[config.mk]
export PLATFORM = asap7
export DESIGN_NAME = sub_pipe
export DESIGN_NICKNAME = d
export VERILOG_FILES = /design/src/rtl/sub_pipe_pkg.sv /design/src/rtl/sub_pipe_stage.sv /design/src/rtl/sub_pipe.sv
export SDC_FILE = /design/constraint.sdc
export NUM_CORES = 1
export LEC_CHECK = 0
export ABC_AREA = 0
export BUFFER_PORTS_ARGS = -buffer_cell BUFx2_ASAP7_75t_R
export CORE_MARGIN = 1.5
export CORE_UTILIZATION = 50
export CORNER = BC
export DETAILED_ROUTE_END_ITERATION = 6
export PLACE_DENSITY_LB_ADDON = 0.3
export SLEW_MARGIN = 30
export SYNTH_ARGS = -nofsm -noshare
export SYNTH_HDL_FRONTEND = slang
export SYNTH_HIERARCHICAL = 1
export SYNTH_MINIMUM_KEEP_SIZE = 0
export SYNTH_SLANG_ARGS = --single-unit
[constraint.sdc]
# times in ps, capacitances in fF
create_clock -name CLK -period 350 [get_ports CLK]
set_input_delay 35 -clock CLK [delete_from_list [all_inputs] [get_ports CLK]]
set_output_delay 35 -clock CLK [all_outputs]
set_load 1 [all_outputs]
[src/rtl/sub_pipe_pkg.sv]
// ============================================================================
//  Module   : sub_pipe_pkg
//  Purpose  : Shared definitions for the pipelined subtractor: default
//             operand width, the result flag bundle and saturation constants.
//  Revision : 1.0 - initial release
// ============================================================================
`default_nettype none

package sub_pipe_pkg;

    // Default operand/result width of the PE datapath.
    localparam int WIDTH_DEF = 16;

    // Saturation limits at the default width. The top regenerates them for
    // any other WIDTH.
    localparam logic [WIDTH_DEF-1:0] MAX_POS = 16'h7FFF;
    localparam logic [WIDTH_DEF-1:0] MAX_NEG = 16'h8000;

    // Flag bundle in O1..O5 order.
    typedef struct packed {
        logic c_out;  // carry-out, 1 = no borrow
        logic z;      // result is zero
        logic n;      // result MSB
        logic c;      // same as c_out
        logic v;      // signed overflow
    } flags_t;

endpackage

`default_nettype wire

[src/rtl/sub_pipe_stage.sv]
// ============================================================================
//  Module   : sub_pipe_stage
//  Purpose  : Generic one-entry valid/ready pipeline register. Holds one beat
//             of data; accepts a new beat when empty or when the held beat
//             leaves in the same cycle. en=0 freezes everything.
//  Ports    : clk, rst (sync, active-high), en
//             up_valid/up_ready/up_data   - upstream side
//             dn_valid/dn_ready/dn_data   - downstream side
//  Revision : 1.0 - initial release
// ============================================================================
`default_nettype none

module sub_pipe_stage #(
    parameter int DW = 8
) (
    input  logic          clk,
    input  logic          rst,
    input  logic          en,
    input  logic          up_valid,
    output logic          up_ready,
    input  logic [DW-1:0] up_data,
    output logic          dn_valid,
    input  logic          dn_ready,
    output logic [DW-1:0] dn_data
);

    logic          r_valid;
    logic [DW-1:0] r_data;
    logic          w_advance;
    logic          w_load;

    assign w_advance = en & r_valid & dn_ready;
    assign up_ready  = en & (~r_valid | w_advance);
    assign w_load    = up_valid & up_ready;

    always_ff @(posedge clk) begin
        if (rst) begin
            r_valid <= 1'b0;
        end else if (w_load) begin
            r_valid <= 1'b1;
        end else if (w_advance) begin
            r_valid <= 1'b0;
        end
    end

    // Data only moves with a real beat, so bubbles never toggle it.
    always_ff @(posedge clk) begin
        if (rst) begin
            r_data <= '0;
        end else if (w_load) begin
            r_data <= up_data;
        end
    end

    assign dn_valid = r_valid;
    assign dn_data  = r_data;

endmodule

`default_nettype wire

[src/rtl/sub_pipe.sv]
// ============================================================================
//  Module   : sub_pipe
//  Purpose  : Two-stage pipelined subtractor computing a + ~b + cin with the
//             adder-compatible flag bundle. Stage 1 resolves the low SPLIT
//             bits, stage 2 the high segment; flags are formed from the
//             stage-2 register.
//  Ports    : CLK, ASYNCRESET (sync, active-high), clk_en
//             in_valid/in_ready, a, b, cin      - operand beat
//             out_valid/out_ready, O0..O5        - result beat
//             O0 result, O1 carry-out, O2 zero, O3 negative, O4 carry,
//             O5 signed overflow
//  Options  : SUB_SATURATE_EN - clamp O0 to the signed limit on overflow.
//  Revision : 1.0 - initial release
// ============================================================================
`default_nettype none

module sub_pipe
    import sub_pipe_pkg::*;
#(
    parameter int WIDTH = WIDTH_DEF,
    parameter int SPLIT = 8
) (
    input  logic             CLK,
    input  logic             ASYNCRESET,
    input  logic             clk_en,
    input  logic             in_valid,
    output logic             in_ready,
    input  logic [WIDTH-1:0] a,
    input  logic [WIDTH-1:0] b,
    input  logic             cin,
    output logic             out_valid,
    input  logic             out_ready,
    output logic [WIDTH-1:0] O0,
    output logic             O1,
    output logic             O2,
    output logic             O3,
    output logic             O4,
    output logic             O5
);

    localparam int HI  = WIDTH - SPLIT;
    localparam int S1W = 2*HI + SPLIT + 1;   // a_hi, ~b_hi, low carry+sum
    localparam int S2W = WIDTH + 3;          // a_msb, b_msb, full sum

    // ---------------- stage 1: low segment ----------------
    logic [SPLIT:0]   w_lo_sum;
    logic [S1W-1:0]   w_s1_in;
    logic [S1W-1:0]   w_s1_q;
    logic             w_s1_valid;
    logic             w_s1_ready;
    logic             w_s2_ready;

    assign w_lo_sum = {1'b0, a[SPLIT-1:0]} + {1'b0, ~b[SPLIT-1:0]}
                    + {{SPLIT{1'b0}}, cin};
    assign w_s1_in  = {a[WIDTH-1:SPLIT], ~b[WIDTH-1:SPLIT], w_lo_sum};

    sub_pipe_stage #(.DW(S1W)) u_s1 (
        .clk      (CLK),
        .rst      (ASYNCRESET),
        .en       (clk_en),
        .up_valid (in_valid),
        .up_ready (w_s1_ready),
        .up_data  (w_s1_in),
        .dn_valid (w_s1_valid),
        .dn_ready (w_s2_ready),
        .dn_data  (w_s1_q)
    );

    // Reset forces in_ready low even while the valid bits are still set.
    assign in_ready = w_s1_ready & ~ASYNCRESET;

    // ---------------- stage 2: high segment ----------------
    logic [HI-1:0]  w_a_hi;
    logic [HI-1:0]  w_nb_hi;
    logic [HI:0]    w_hi_sum;
    logic [S2W-1:0] w_s2_in;
    logic [S2W-1:0] w_s2_q;
    logic           w_s2_valid;

    assign w_a_hi   = w_s1_q[S1W-1 -: HI];
    assign w_nb_hi  = w_s1_q[S1W-HI-1 -: HI];
    assign w_hi_sum = {1'b0, w_a_hi} + {1'b0, w_nb_hi} + {{HI{1'b0}}, w_s1_q[SPLIT]};
    assign w_s2_in  = {w_a_hi[HI-1], ~w_nb_hi[HI-1], w_hi_sum, w_s1_q[SPLIT-1:0]};

    sub_pipe_stage #(.DW(S2W)) u_s2 (
        .clk      (CLK),
        .rst      (ASYNCRESET),
        .en       (clk_en),
        .up_valid (w_s1_valid),
        .up_ready (w_s2_ready),
        .up_data  (w_s2_in),
        .dn_valid (w_s2_valid),
        .dn_ready (out_ready),
        .dn_data  (w_s2_q)
    );

    // ---------------- flags ----------------
    logic             w_a_msb;
    logic             w_b_msb;
    logic [WIDTH-1:0] w_raw;
    logic [WIDTH-1:0] w_res;
    logic             w_ovf;
    flags_t           w_flags;

    assign w_a_msb = w_s2_q[WIDTH+2];
    assign w_b_msb = w_s2_q[WIDTH+1];
    assign w_raw   = w_s2_q[WIDTH-1:0];
    assign w_ovf   = (w_a_msb ^ w_b_msb) & (w_raw[WIDTH-1] ^ w_a_msb);

`ifdef SUB_SATURATE_EN
    localparam logic [WIDTH-1:0] SAT_POS = {1'b0, {(WIDTH-1){1'b1}}};
    localparam logic [WIDTH-1:0] SAT_NEG = {1'b1, {(WIDTH-1){1'b0}}};
    // Clamp toward the sign of the minuend.
    assign w_res = w_ovf ? (w_a_msb ? SAT_NEG : SAT_POS) : w_raw;
`else
    assign w_res = w_raw;
`endif

    assign w_flags.c_out = w_s2_q[WIDTH];
    assign w_flags.z     = (w_res == '0);
    assign w_flags.n     = w_res[WIDTH-1];
    assign w_flags.c     = w_s2_q[WIDTH];
    assign w_flags.v     = w_ovf;

    // Outputs read as zero whenever no beat is presented (incl. after reset).
    assign out_valid = w_s2_valid;
    assign O0 = w_s2_valid ? w_res : '0;
    assign {O1, O2, O3, O4, O5} = w_s2_valid ? w_flags : '0;

endmodule

`default_nettype wire

After elaboration in Yosys (flattened, before gate mapping)
Cells that the tools add are included.
- output and inout bits: 23
- logic and storage cells: 37
- memory bits (writable): 0
- latch bits: 0
- register bits after elaboration: 46
- input bits: 38
- memory bits (read-only): 0
- memories kept: 0
- eq/ne operators: 0
- multiplexer cells: 6
- divide/modulo/power cells: 0
- shift operators: 0
- order comparisons: 0
- multipliers: 0
- bitwise gates (word level): 20
- reduce and logical (&&, ||, !) cells: 3
- add/subtract/negate cells: 4
- operators with widths (kind ; number):
    $add 8x8->9 ; 2
    $add 9x1->9 ; 2
    $logic_not 16->1 ; 1
    $mux 16 ; 1
    $not 8->8 ; 2
    $and 1x1->1 ; 10
    $mux 5 ; 1
    $mux 1 ; 4
    $not 1->1 ; 4
    $reduce_bool 2->1 ; 2
    $or 1x1->1 ; 2
    $xor 1x1->1 ; 2

Depth between registers and ports, before layout
Gate-level depths: netlist (run 1).
- depth after elaboration: 9
- gate-level depth with buffers: 10
- depth with buffers taken out: 10

Hierarchy
Netlist (run 1), hierarchy kept.
- modules (own cells, without submodules) (module ; cells an instance ; times used ; sequential area each (um^2) ; area each (um^2)):
    sub_pipe_stage at u_s1 ; 115 ; 1 ; 7.582 ; 15.192
    sub_pipe ; 138 ; 1 ; 0.000 ; 14.099
    sub_pipe_stage at u_s2 ; 90 ; 1 ; 5.832 ; 12.087

Worst setup path after synthesis (run 1)
No wires, ideal clock.
- path kind: reg-to-reg
- from: register u_s1.r_data[9] (netlist: u_s1/dn_data[9])
- to: register u_s2.r_data[14] (netlist: u_s2/dn_data[14])
- data arrival time: 212.0 ps
- stages on the path, launching flop included: 11
- clock period less this slack: 227.2 ps
- buffers on the path: 0
- data required time: 334.8 ps
- setup time: 15.2 ps
- setup slack: 122.8 ps
- cells stage by stage: DFFHQNx1 INVx1 FAx1 INVx1 FAx1 INVx1 MAJx2 MAJx2 AO21x1 XOR2x2 OA211x2
- longest elaborated chain between the ends: 2
- RTL lines (item ; line ; source):
    from (decl) ; sub_pipe_stage.sv:28 ; logic [DW-1:0] r_data;
    from (signal assigned) ; sub_pipe_stage.sv:51 ; r_data <= up_data;
    $add 8x8->9 ; sub_pipe.sv:82 ; assign w_hi_sum = {1'b0, w_a_hi} + {1'b0, w_nb_hi} + {{HI{1'b0}}, w_s1_q[SPLIT]};
    $add 9x1->9 ; sub_pipe.sv:82 ;
    named net w_hi_sum[6] ; sub_pipe.sv:75 ; logic [HI:0] w_hi_sum;
    to (signal assigned) ; sub_pipe_stage.sv:51 ;
    to (decl) ; sub_pipe_stage.sv:28 ;
The timed path passes the listed nets, and every way through them passes these cells.
A chain may end at the register's enable or synchronous reset.

Worst setup path after layout (run 1)
- from: register u_s2.r_valid (netlist: u_s2/dn_valid)
- to: output O2
- longest elaborated chain between the ends: 1
- RTL lines (item ; line ; source):
    from (decl) ; sub_pipe_stage.sv:27 ; logic r_valid;
    from (signal assigned) ; sub_pipe_stage.sv:38 ; r_valid <= 1'b0;
    from (signal assigned) ; sub_pipe_stage.sv:40 ; r_valid <= 1'b1;
    from (signal assigned) ; sub_pipe_stage.sv:42 ; r_valid <= 1'b0;
    $mux 5 ; sub_pipe.sv:128 ; assign {O1, O2, O3, O4, O5} = w_s2_valid ? w_flags : '0;
    to (decl) ; sub_pipe.sv:35 ; output logic O2,
No other way between the ends.

==> results.md, run 1 <==
- Status: complete, no violations
- Port-buffer cells: 60
- Skew final: approximately 4.0 ps
- Sequential element share of the synthesized area: 0.3242
- Vias in the first global route: 2632
- CORE AREA: between 80 and 90 um2
- H-tree levels: 2
- Worst Setup End Kind: output pin
- Power Density: 9620 nW/um2
- Post-DP HPWL: between 500 and 600 um
- FMAX: about 3.6 GHz
- Maxcap violations: 0
- HP Class: in2reg
- Sequential power share: 0.486
- WL final: between 600 and 700 um
- Clk sink count: 46
- Crit Path Max Fanout: 20
- Clock Power Share: 0.212
- Crit path top cell by count: OR4x1
- DR WL/cell: about 1.5 um
- Io pins: between 60 and 70
- CTS tree: built
- Die W: approximately 12 um
- RSZ-0062 raised after global routing: no
- # setup viols final: 0
- Netlist Area Pre-Place: a little over 40 um2
- CTS Buf Count: 5
- Logic pwr share: 0.303
- Area after DPL: 46.15 um2
- RePlAce Congestion: roughly 0.54
- Crit path arrival time: 243 ps
- Measured slew at the worst slew-check pin: approximately 140 ps
- Nets: ~440
- Synthesized instance count: 343
- Setup Total Neg Slack: 0 ps
- Clock slew at reported path FFs: between 30 and 40 ps
- DIE AREA: approximately 150 um2
- Peak supply drop: between 2000 and 3000 uV
- Finished Layout Cells: ~460
- WS Path Type: reg2out
- Final Core Density: 0.5785
- Internal power: about 0.32 mW
- 1st-iter DRT viols: 95
- GRT Util Overall: 0.05817
- Rel. slew slack: 0.5756
- CTS root buffer: BUFx2
- Syn Area/Cell: roughly 0.12 um2
- Count of cell types in the netlist: 28
- Via count: 2770
- Leakage: 33.16 nW
- Synth async-reset ratio: 0
- Die height: 12.10 um
- CP max-delay cell: DFFHQNx1
- Syn nets: a little under 400
- Pre-antenna DRT Iters: 2
- Clock Path Buffers: 2
- Min Tclk post-route: between 200 and 300 ps
- ANT cells: 0
- Layout cell share with drive strength beyond 1: 0.5833
- CP required: 315 ps
- Critical path launch point type: flop
- Sw Share: 0.2865
- Initial Util: 0.5119
- Switching power: roughly 0.13 mW
- Placed cells: 454
- Row count: 33
- Area Overhead vs Synth: 13.00%
- Via/cell ratio: about 6
- Critical path, cell by cell: INVx1, INVx1, OR4x1, OR4x1, OR4x1, INVx2, BUFx2
- Total power: approximately 0.45 mW
- Postcts setup bufs: 0
- Final Hold Vio Count: 0
- DRC: 0
- Largest net degree at the start of global routing: 27
- Crit path largest cell delay: 48 ps
- Final period util: 0.7936
- CTS hold repair buffers: 0
- Ys Warns: 34
- Worst path buffer plus inverter count: 4
- Finished Cell Area: roughly 47 um2
- Post-synthesis register bit count: 46
- Total gr overflow: 0
- Crit-path leading delay family: simple AND/OR/NAND/NOR gates
- Post-DRT Antenna Nets: 0
- Global-route wire length before repair: 1171 um
- Pins Over Slew Limit: 0
- Post-CTS Resized: 0
- Worst-skew pair later-pin latency: between 40 and 50 ps
- Main synth FF type: DFFHQNx1
[per-layer routing]
layer  part of all wire  vias up  routed length (um)  GRT usage
M1                    -     1183                   -          -
M5                0.038        0                  26    0.01717
M7                    0        -                   0          0
M2                 0.45     1420                 308     0.1352
M3                 0.42      142                 292     0.1076
M6                    0        0                   0          0
M4                0.091       25                  63    0.02446
[final timing paths]
check	to	cells past startpoint	start	slack, ps
hold / removal	u_s1/dn_valid	2	ASYNCRESET	5
hold reg to reg	u_s2/dn_data[7]	2	u_s1/dn_data[7]	49
setup / recovery	O2	7	u_s2/dn_valid	72
setup reg to reg	u_s2/dn_data[14]	10	u_s1/dn_data[9]	116
[cell families after synthesis]
group           Yosys count  synth area share
xor+xnor                 25           0.09690
fa+ha+maj                16           0.05779
flops                    46            0.3242
buf+inv                  93            0.1198
simple gates             95            0.2146
compound gates           68            0.1868
[synth_stat cells (2+ instances only)]
library cell / count / share of area
OA211x2: 47 / 0.13
XNOR2x2: 15 / 0.058
AO32x1: 3 / 0.0085
OA21x2: 4 / 0.0099
OAI21x1: 2 / 0.0056
BUFx6f: 3 / 0.011
FAx1: 4 / 0.020
NOR2x1: 4 / 0.0085
OR2x2: 34 / 0.072
OR3x1: 2 / 0.0042
MAJx2: 12 / 0.038
OR2x4: 14 / 0.039
BUFx2: 9 / 0.016
NAND2x1: 6 / 0.013
AOI21x1: 2 / 0.0056
AND2x2: 25 / 0.053
INVx1: 77 / 0.081
OR4x1: 4 / 0.0099
XOR2x2: 10 / 0.039
AND3x1: 4 / 0.0085
AO21x1: 9 / 0.019
BUFx3: 2 / 0.0042
DFFHQNx1: 46 / 0.32
[power groups by stage]
stage	clock network, mW	logic (mW)	registers [mW]
after global routing	0.102	0.143	0.219
final	0.0953	0.136	0.218
after floorplan	0	0.118	0.226
after CTS	0.0965	0.137	0.218
after detailed placement	0	0.137	0.226
after global placement	0	0.136	0.226
[cell type report]
class | count | area [um2]
fillers | 507 | 34.07
multi-input cells | 204 | 23.01
flip-flops and latches | 46 | 13.41
repair buffers | 60 | 4.374
inverters | 78 | 3.426
well taps | 66 | 1.925
clock buffers | 5 | 0.3645
clock inverters | 3 | 0.2479
[metrics by stage]
| step | hold WS [ps] | setup WS, ps |
|---|---|---|
| floorplan | 29.73 | 122.8 |
| global placement | 49.87 | 119.0 |
| detailed placement | 50.50 | 116.3 |
| CTS | 4.171 | 70.39 |
| global route | 3.162 | 60.33 |
| finish | 5.004 | 72.24 |
[flip-flops by register name, indices dropped and copies added (netlist names)]
signal         count
u_s1/dn_data      25
u_s1/dn_valid      1
u_s2/dn_data      19
u_s2/dn_valid      1
[placed cells by master (no fill, tap or decap), types with 6 or more instances in the layout]
master,synthesis,final
AND2x2,25,25
AO21x1,9,9
OA211x2,47,47
NAND2x1,6,6
OR2x2,34,34
MAJx2,12,12
DFFHQNx1,46,46
XNOR2x2,15,15
INVx1,77,77
XOR2x2,10,10
OR2x4,14,14
BUFx2,9,65
[worst register-to-register path, stage by stage, from the launching register on]
cell and delay, ps:
DFFHQNx1 40, INVx1 12, FAx1 19, INVx1 16
FAx1 24, INVx1 11, MAJx2 21, MAJx2 21
AO21x1 18, XOR2x2 25, OA211x2 18
Power figures use the tool's default switching activity.
==> inputs of run 2 (changes only) <==
==> constraint.sdc (replaced) <==
# times in ps, capacitances in fF
create_clock -name CLK -period 250 [get_ports CLK]
set_input_delay 25 -clock CLK [delete_from_list [all_inputs] [get_ports CLK]]
set_output_delay 25 -clock CLK [all_outputs]
set_load 1 [all_outputs]
==> results.md, run 2 (synthesis results as in run 1) <==
- Placed cells: 456 (+0.44%)
- WL M2: 305 um (-0.97%)
- Largest net degree at the start of global routing: 27 (unchanged)
- Critical path, cell by cell: INVx1, OR4x1, OR5x1, OR4x1, OR4x1, INVx2, BUFx3
- Hold Slack: 4.218 ps (-0.7863 ps)
- Sw Share: 0.2854 (-0.001109)
- Maxcap violations: 0 (unchanged)
- Setup Total Neg Slack: 0 ps (unchanged)
- Worst path buffer plus inverter count: 3 (-1)
- Die height: 12.10 um (unchanged)
- Area Overhead vs Synth: 15.89%
- Logic pwr share: 0.309 (+0.006)
- Finished Cell Area: 47.95 um2 (+2.6%)
- Measured slew at the worst slew-check pin: 101.9 ps (-33.93 ps)
- Layout cell share with drive strength beyond 1: 0.6010 (+0.01764)
- WS Path Type: reg2out
- Total power: 0.6342 mW (+41%)
- 1st-iter DRT viols: 66 (-31%)
- Most frequent cells in the layout: INVx1 (76), BUFx2 (74), OA211x2 (47)
- # fillers: 467 (-7.9%)
- Pre-antenna DRT Iters: 3 (+1)
- Crit path largest cell delay: 44 ps (-3 ps)
- Post-DRT Antenna Nets: 0 (unchanged)
- Power Density: 13230 nW/um2 (+37%)
- RePlAce Congestion: 0.5254 (-3.2%)
- Row count: 33 (unchanged)
- Pins Over Slew Limit: 0 (unchanged)
- Port-buffer cells: 60 (unchanged)
- Commonest non-fill, non-tap cell in the layout: INVx1
- Final Hold Vio Count: 0 (unchanged)
- Internal power: 0.4532 mW (+41%)
- Rel. slew slack: 0.6816 (+0.1060)
- Via count: 2778 (+0.29%)
- Final WS setup: 5.635 ps (-66.61 ps)
- Max FFs per register: 25 (unchanged)
- GRT Util Overall: 0.05756 (-0.0006135)
- Switching power: 0.1810 mW (+40%)
- CTS root buffer: BUFx2
- Seq. cell area: 13.41 um2 (unchanged)
- Io pins: 61 (unchanged)
- Routed wl M3: 301 um (+3.1%)
- CORE AREA: 80.83 um2 (unchanged)
- Post-DP HPWL: 559.2 um (+0.22%)
- Leakage: 34.17 nW (+3.0%)
- Peak supply drop: 3272 uV (+19%)
- Crit-path leading delay family: simple AND/OR/NAND/NOR gates
- Setup WS pre-CTS: 15.34 ps (-101.0 ps)
- # setup viols final: 0 (unchanged)
- Depth of the worst register-to-register path: 10 (unchanged)
- Hold depth: 3 (+1)
- DIE AREA: 146.3 um2 (unchanged)
- ANT cells: 0 (unchanged)
- CP max-delay cell: DFFHQNx1
- DR WL/cell: 1.451 um (-3.0%)
- Levels on crit path: 7 (unchanged)
- Clock slew at reported path FFs: 32 ps (about the same)
- Critical path launch point type: flop
- FMAX: ~4.1 GHz
- Top sig layer: M5
- Nets: 452 (+3.4%)
- Worst-skew pair later-pin latency: 42 ps (about the same)
- Crit path top cell by count: OR4x1
- Status: complete, no violations
- Min Tclk post-route: about 240 ps
- Sequential power share: 0.482 (-0.004)
- Total gr overflow: 0 (unchanged)
- WL final: 692 um (+0.14%)
- Global-route wire length before repair: 1152 um (-1.6%)
- Clock Power Share: 0.209 (-0.003)
- Finished Layout Cells: 477 (+3.2%)
- Clk sink count: 46 (unchanged)
- RSZ-0062 raised after global routing: yes
- Final period util: 0.9775
- Initial Util: 0.5119 (unchanged)
- Crit Path Max Fanout: 2 (-90%)
- CTS Buf Count: 5 (unchanged)
- CTS tree: built
- CP required: 225 ps (-90 ps)
- Via/cell ratio: 5.824 (-2.9%)
- M4 WL: 56 um (-11%)
- Multi-input gate area: 23.01 um2 (unchanged)
- DRC: 0 (unchanged)
- Worst Setup End Kind: output pin
- Crit path arrival time: 219 ps (-23 ps)
- Area after DPL: 46.32 um2 (+0.38%)
- H-tree levels: 2 (unchanged)
- Final Core Density: 0.5933 (+0.01479)
- Skew final: 3.996 ps (+0.01293 ps)
- HP Class: in2reg
- Die W: 12.10 um (unchanged)
- Vias in the first global route: 2616 (-0.61%)
- Clock Path Buffers: 2 (unchanged)
## run 2: changes by cell type in the layout (fill, tap and decap cells not counted)
cell   change
BUFx2      +9
BUFx3      +6
INVx1      -1
INVx2      +1
## run 2: timing repair
action	CTS	global route
resized for setup	1	1
setup endpoints to repair	1	1
setup buffers	3	0
hold buffers	4	6
pin swaps	1	4
hold endpoints to repair	5	6
## run 2: worst paths after layout
check,start,endpoint,slack [ps]
setup / recovery,u_s2/dn_data[10],O2,6
hold reg to reg,u_s1/dn_data[2],u_s2/dn_data[2],50
hold / removal,b[10],u_s1/dn_data[11],4
setup reg to reg,u_s1/dn_data[9],u_s2/dn_data[14],15
## run 2: power groups by stage
stage,Sequential (mW),Clock (mW),Combinational [mW]
2_1_floorplan,0.316,0,0.165
3_3_place_gp,0.316,0,0.190
3_5_place_dp,0.316,0,0.192
4_1_cts,0.306,0.135,0.195
5_1_grt,0.307,0.144,0.205
6_report,0.306,0.133,0.196
## run 2: metal layers
metal | track usage | vias up
M4 | 0.02446 | 25
M1 | - | 1213
M5 | 0.02159 | 0
M3 | 0.1057 | 103
M7 | 0 | -
M6 | 0 | 0
M2 | 0.1303 | 1437
## run 2: layout make-up
cell class,instances,share of cell area
clock buffers,5,0.007601
clock inverters,3,0.005169
inverters,78,0.07175
multi-input cells,204,0.4798
flip-flops and latches,46,0.2797
well taps,66,0.04013
repair buffers,75,0.1158
## run 2: tightest hold or removal path, cell delays in order
cell and delay (ps):
BUFx2 10, INVx1 4, OA211x2 21
==> inputs of run 3 (changes only) <==
--- a/config.mk
+++ b/config.mk
@@ -5,7 +5,7 @@
 export SDC_FILE = /design/constraint.sdc
 export NUM_CORES = 1
 export LEC_CHECK = 0
-export ABC_AREA = 0
+export ABC_AREA = 1
 export BUFFER_PORTS_ARGS = -buffer_cell BUFx2_ASAP7_75t_R
 export CORE_MARGIN = 1.5
 export CORE_UTILIZATION = 50
==> results.md, run 3 <==
- Status: complete, no violations
- Global-route wire length before repair: 1487 um (+29%)
- Depth of the worst register-to-register path: 9 (-1)
- FF-to-FF Start: u_s1/dn_data[9]
- Final period util: 0.9130 (-0.06450)
- GRT Util Overall: 0.05983 (+0.002273)
- Vias in the first global route: 3412 (+30%)
- CTS Buf Count: 5 (unchanged)
- Top sig layer: M5
- Synthesized instance count: 456 (+33%)
- Ys Warns: 34 (unchanged)
- Largest net degree at the start of global routing: 26 (-3.7%)
- Pins Over Slew Limit: 0 (unchanged)
- Hold Slack: 0.8296 ps (-3.388 ps)
- Setup Total Neg Slack: 0 ps (unchanged)
- Die W: 13.53 um (+12%)
- Count of cell types in the netlist: 30 (+7.1%)
- Nets: 568 (+26%)
- Post-CTS Resized: 0 (-1)
- Worst hold endpoint: u_s1/dn_data[13]
- Reg2reg end: u_s2/dn_data[12]
- Syn Area/Cell: 0.1215 um2 (+0.72%)
- Final Hold Vio Count: 0 (unchanged)
- Port-buffer cells: 60 (unchanged)
- Rel. slew slack: 0.7280 (+0.04636)
- Total power: 0.7082 mW (+12%)
- Routed wl M3: 376 um (+25%)
- Clock Path Buffers: 2 (unchanged)
- Die height: 13.53 um (+12%)
- Leakage: 41.34 nW (+21%)
- Commonest cells post-synth: INVx1 (88), OAI21x1 (63), AOI21x1 (56)
- FF-to-FF setup slack: 24 ps (+9 ps)
- RePlAce Congestion: 0.5067 (-3.6%)
- Crit Path Max Fanout: 20 (+18)
- ANT cells: 0 (unchanged)
- Initial Util: 0.5155 (+0.003562)
- Layout cell share with drive strength beyond 1: 0.3624 (-0.2385)
- Skew final: 4.407 ps (+0.4109 ps)
- WS Path Type: reg2out
- Commonest non-fill, non-tap cell in the layout: INVx1
- Critical path launch point type: flop
- Syn nets: 498 (+29%)
- Post-DRT Antenna Nets: 0 (unchanged)
- Measured slew at the worst slew-check pin: 87.05 ps (-14.84 ps)
- WL M2: 367 um (+20%)
- CTS root buffer: BUFx2
- Crit path arrival time: 203 ps (-16 ps)
- 1st-iter DRT viols: 29 (-56%)
- Post-synth top area cell: DFFHQNx1
- Sequential element share of the synthesized area: 0.2421 (-0.08207)
- Hold depth: 4 (+1)
- HP Class: in2reg
- Total gr overflow: 0 (unchanged)
- Main synth FF type: DFFHQNx1
- Postcts setup bufs: 0 (-3)
- Post-synthesis register bit count: 46 (unchanged)
- CORE AREA: 107.5 um2 (+33%)
- Count leader, synth: INVx1
- Clock slew at reported path FFs: 36 ps (+4 ps)
- Finished Cell Area: 62.46 um2 (+30%)
- Maxcap violations: 0 (unchanged)
- Min Tclk post-route: 228.2 ps (-16.12 ps)
- Area contributors post-synth: DFFHQNx1 (24%), OAI21x1 (13%), AOI21x1 (12%)
- Io pins: 61 (unchanged)
- DIE AREA: 183.0 um2 (+25%)
- Row count: 38 (+15%)
- Pre-antenna DRT Iters: 2 (-1)
- Netlist Area Pre-Place: 55.40 um2 (+34%)
- Power Density: 11340 nW/um2 (-14%)
- Via/cell ratio: 5.736 (-1.5%)
- Post-DP HPWL: 727.1 um (+30%)
- # setup viols final: 0 (unchanged)
- CTS tree: built
- Peak supply drop: 3617 uV (+11%)
- WL final: 837 um (+21%)
- Area after DPL: 60.42 um2 (+30%)
- Via count: 3459 (+25%)
- Clk sink count: 46 (unchanged)
- H-tree levels: 2 (unchanged)
- Final Core Density: 0.5811 (-0.01214)
- Synth async-reset ratio: 0 (unchanged)
- Worst-skew pair later-pin latency: 43 ps (about the same)
- FMAX: 4.381 GHz (+7.1%)
- Max FFs per register: 25 (unchanged)
- M4 WL: 57 um (+1.8%)
- Worst Setup End Kind: output pin
- DRC: 0 (unchanged)
- Hold path start: b[12]
- Synth top area share: 0.2421 (-0.08207)
- RSZ-0062 raised after global routing: no
- Area Overhead vs Synth: 12.74%
- DR WL/cell: 1.388 um (-4.3%)
- CP required: 225 ps (about the same)
- Most frequent cells in the layout: INVx1 (88), BUFx2 (79), OAI21x1 (63)
run 3: logic make-up after synthesis:
kind of cell             Yosys count  synth area share
AO/OA/AOI/OAI                    125            0.2621
AND/OR/NAND/NOR                  136            0.2734
adder cells (fa/ha/maj)            6           0.01947
XOR/XNOR                          28           0.08289
buffers and inverters            115            0.1200
flip-flops                        46            0.2421
run 3: where the power goes:
group | switching [mW] | total, mW | internal, mW
combinational | 0.138 | 0.220 | 0.0816
clock | 0.105 | 0.194 | 0.0890
sequential | 0.00354 | 0.295 | 0.291
run 3: through the flow:
step | worst slack (ps) | std cells
final | 21.76 | 603
after global routing | 9.367 | 603
after CTS | 18.03 | 598
after detailed placement | 32.80 | 581
after global placement | 35.62 | 581
after floorplan | 26.13 | 456
run 3: critical path: stages, from the launching register on:
cell	delay (ps)
DFFHQNx1	51
INVx1	41
AND2x2	32
AO32x1	21
BUFx2	14
run 3: worst max-delay path by stage:
stage / startpoint / end / cells past startpoint
floorplan: u_s2/dn_valid / u_s1/dn_data[1] / 8
global placement: u_s1/dn_data[9] / u_s2/dn_data[12] / 9
detailed placement: u_s1/dn_data[9] / u_s2/dn_data[12] / 9
CTS: u_s2/dn_valid / O5 / 4
global route: u_s2/dn_valid / O5 / 4
finish: u_s2/dn_valid / O5 / 4
run 3: final cells by class:
| class | count | area (um2) |
|---|---|---|
| Fill cell | 610 | 45.02 |
| Multi-Input combinational cell | 295 | 35.34 |
| Sequential cell | 46 | 13.41 |
| Timing Repair Buffer | 84 | 6.269 |
| Inverter | 94 | 4.199 |
| Tap cell | 76 | 2.216 |
| Clock buffer | 6 | 0.8019 |
| Clock inverter | 2 | 0.2187 |
run 3: metal layers:
metal | GRT usage | up-vias
M7 | 0 | -
M6 | 0 | 0
M5 | 0.02044 | 0
M4 | 0.01946 | 29
M3 | 0.1107 | 112
M2 | 0.1423 | 1799
M1 | - | 1519
run 3: what timing repair did:
action	in CTS	in global routing
hold buffers	9	5
setup endpoints to repair	0	0
hold endpoints to repair	9	5
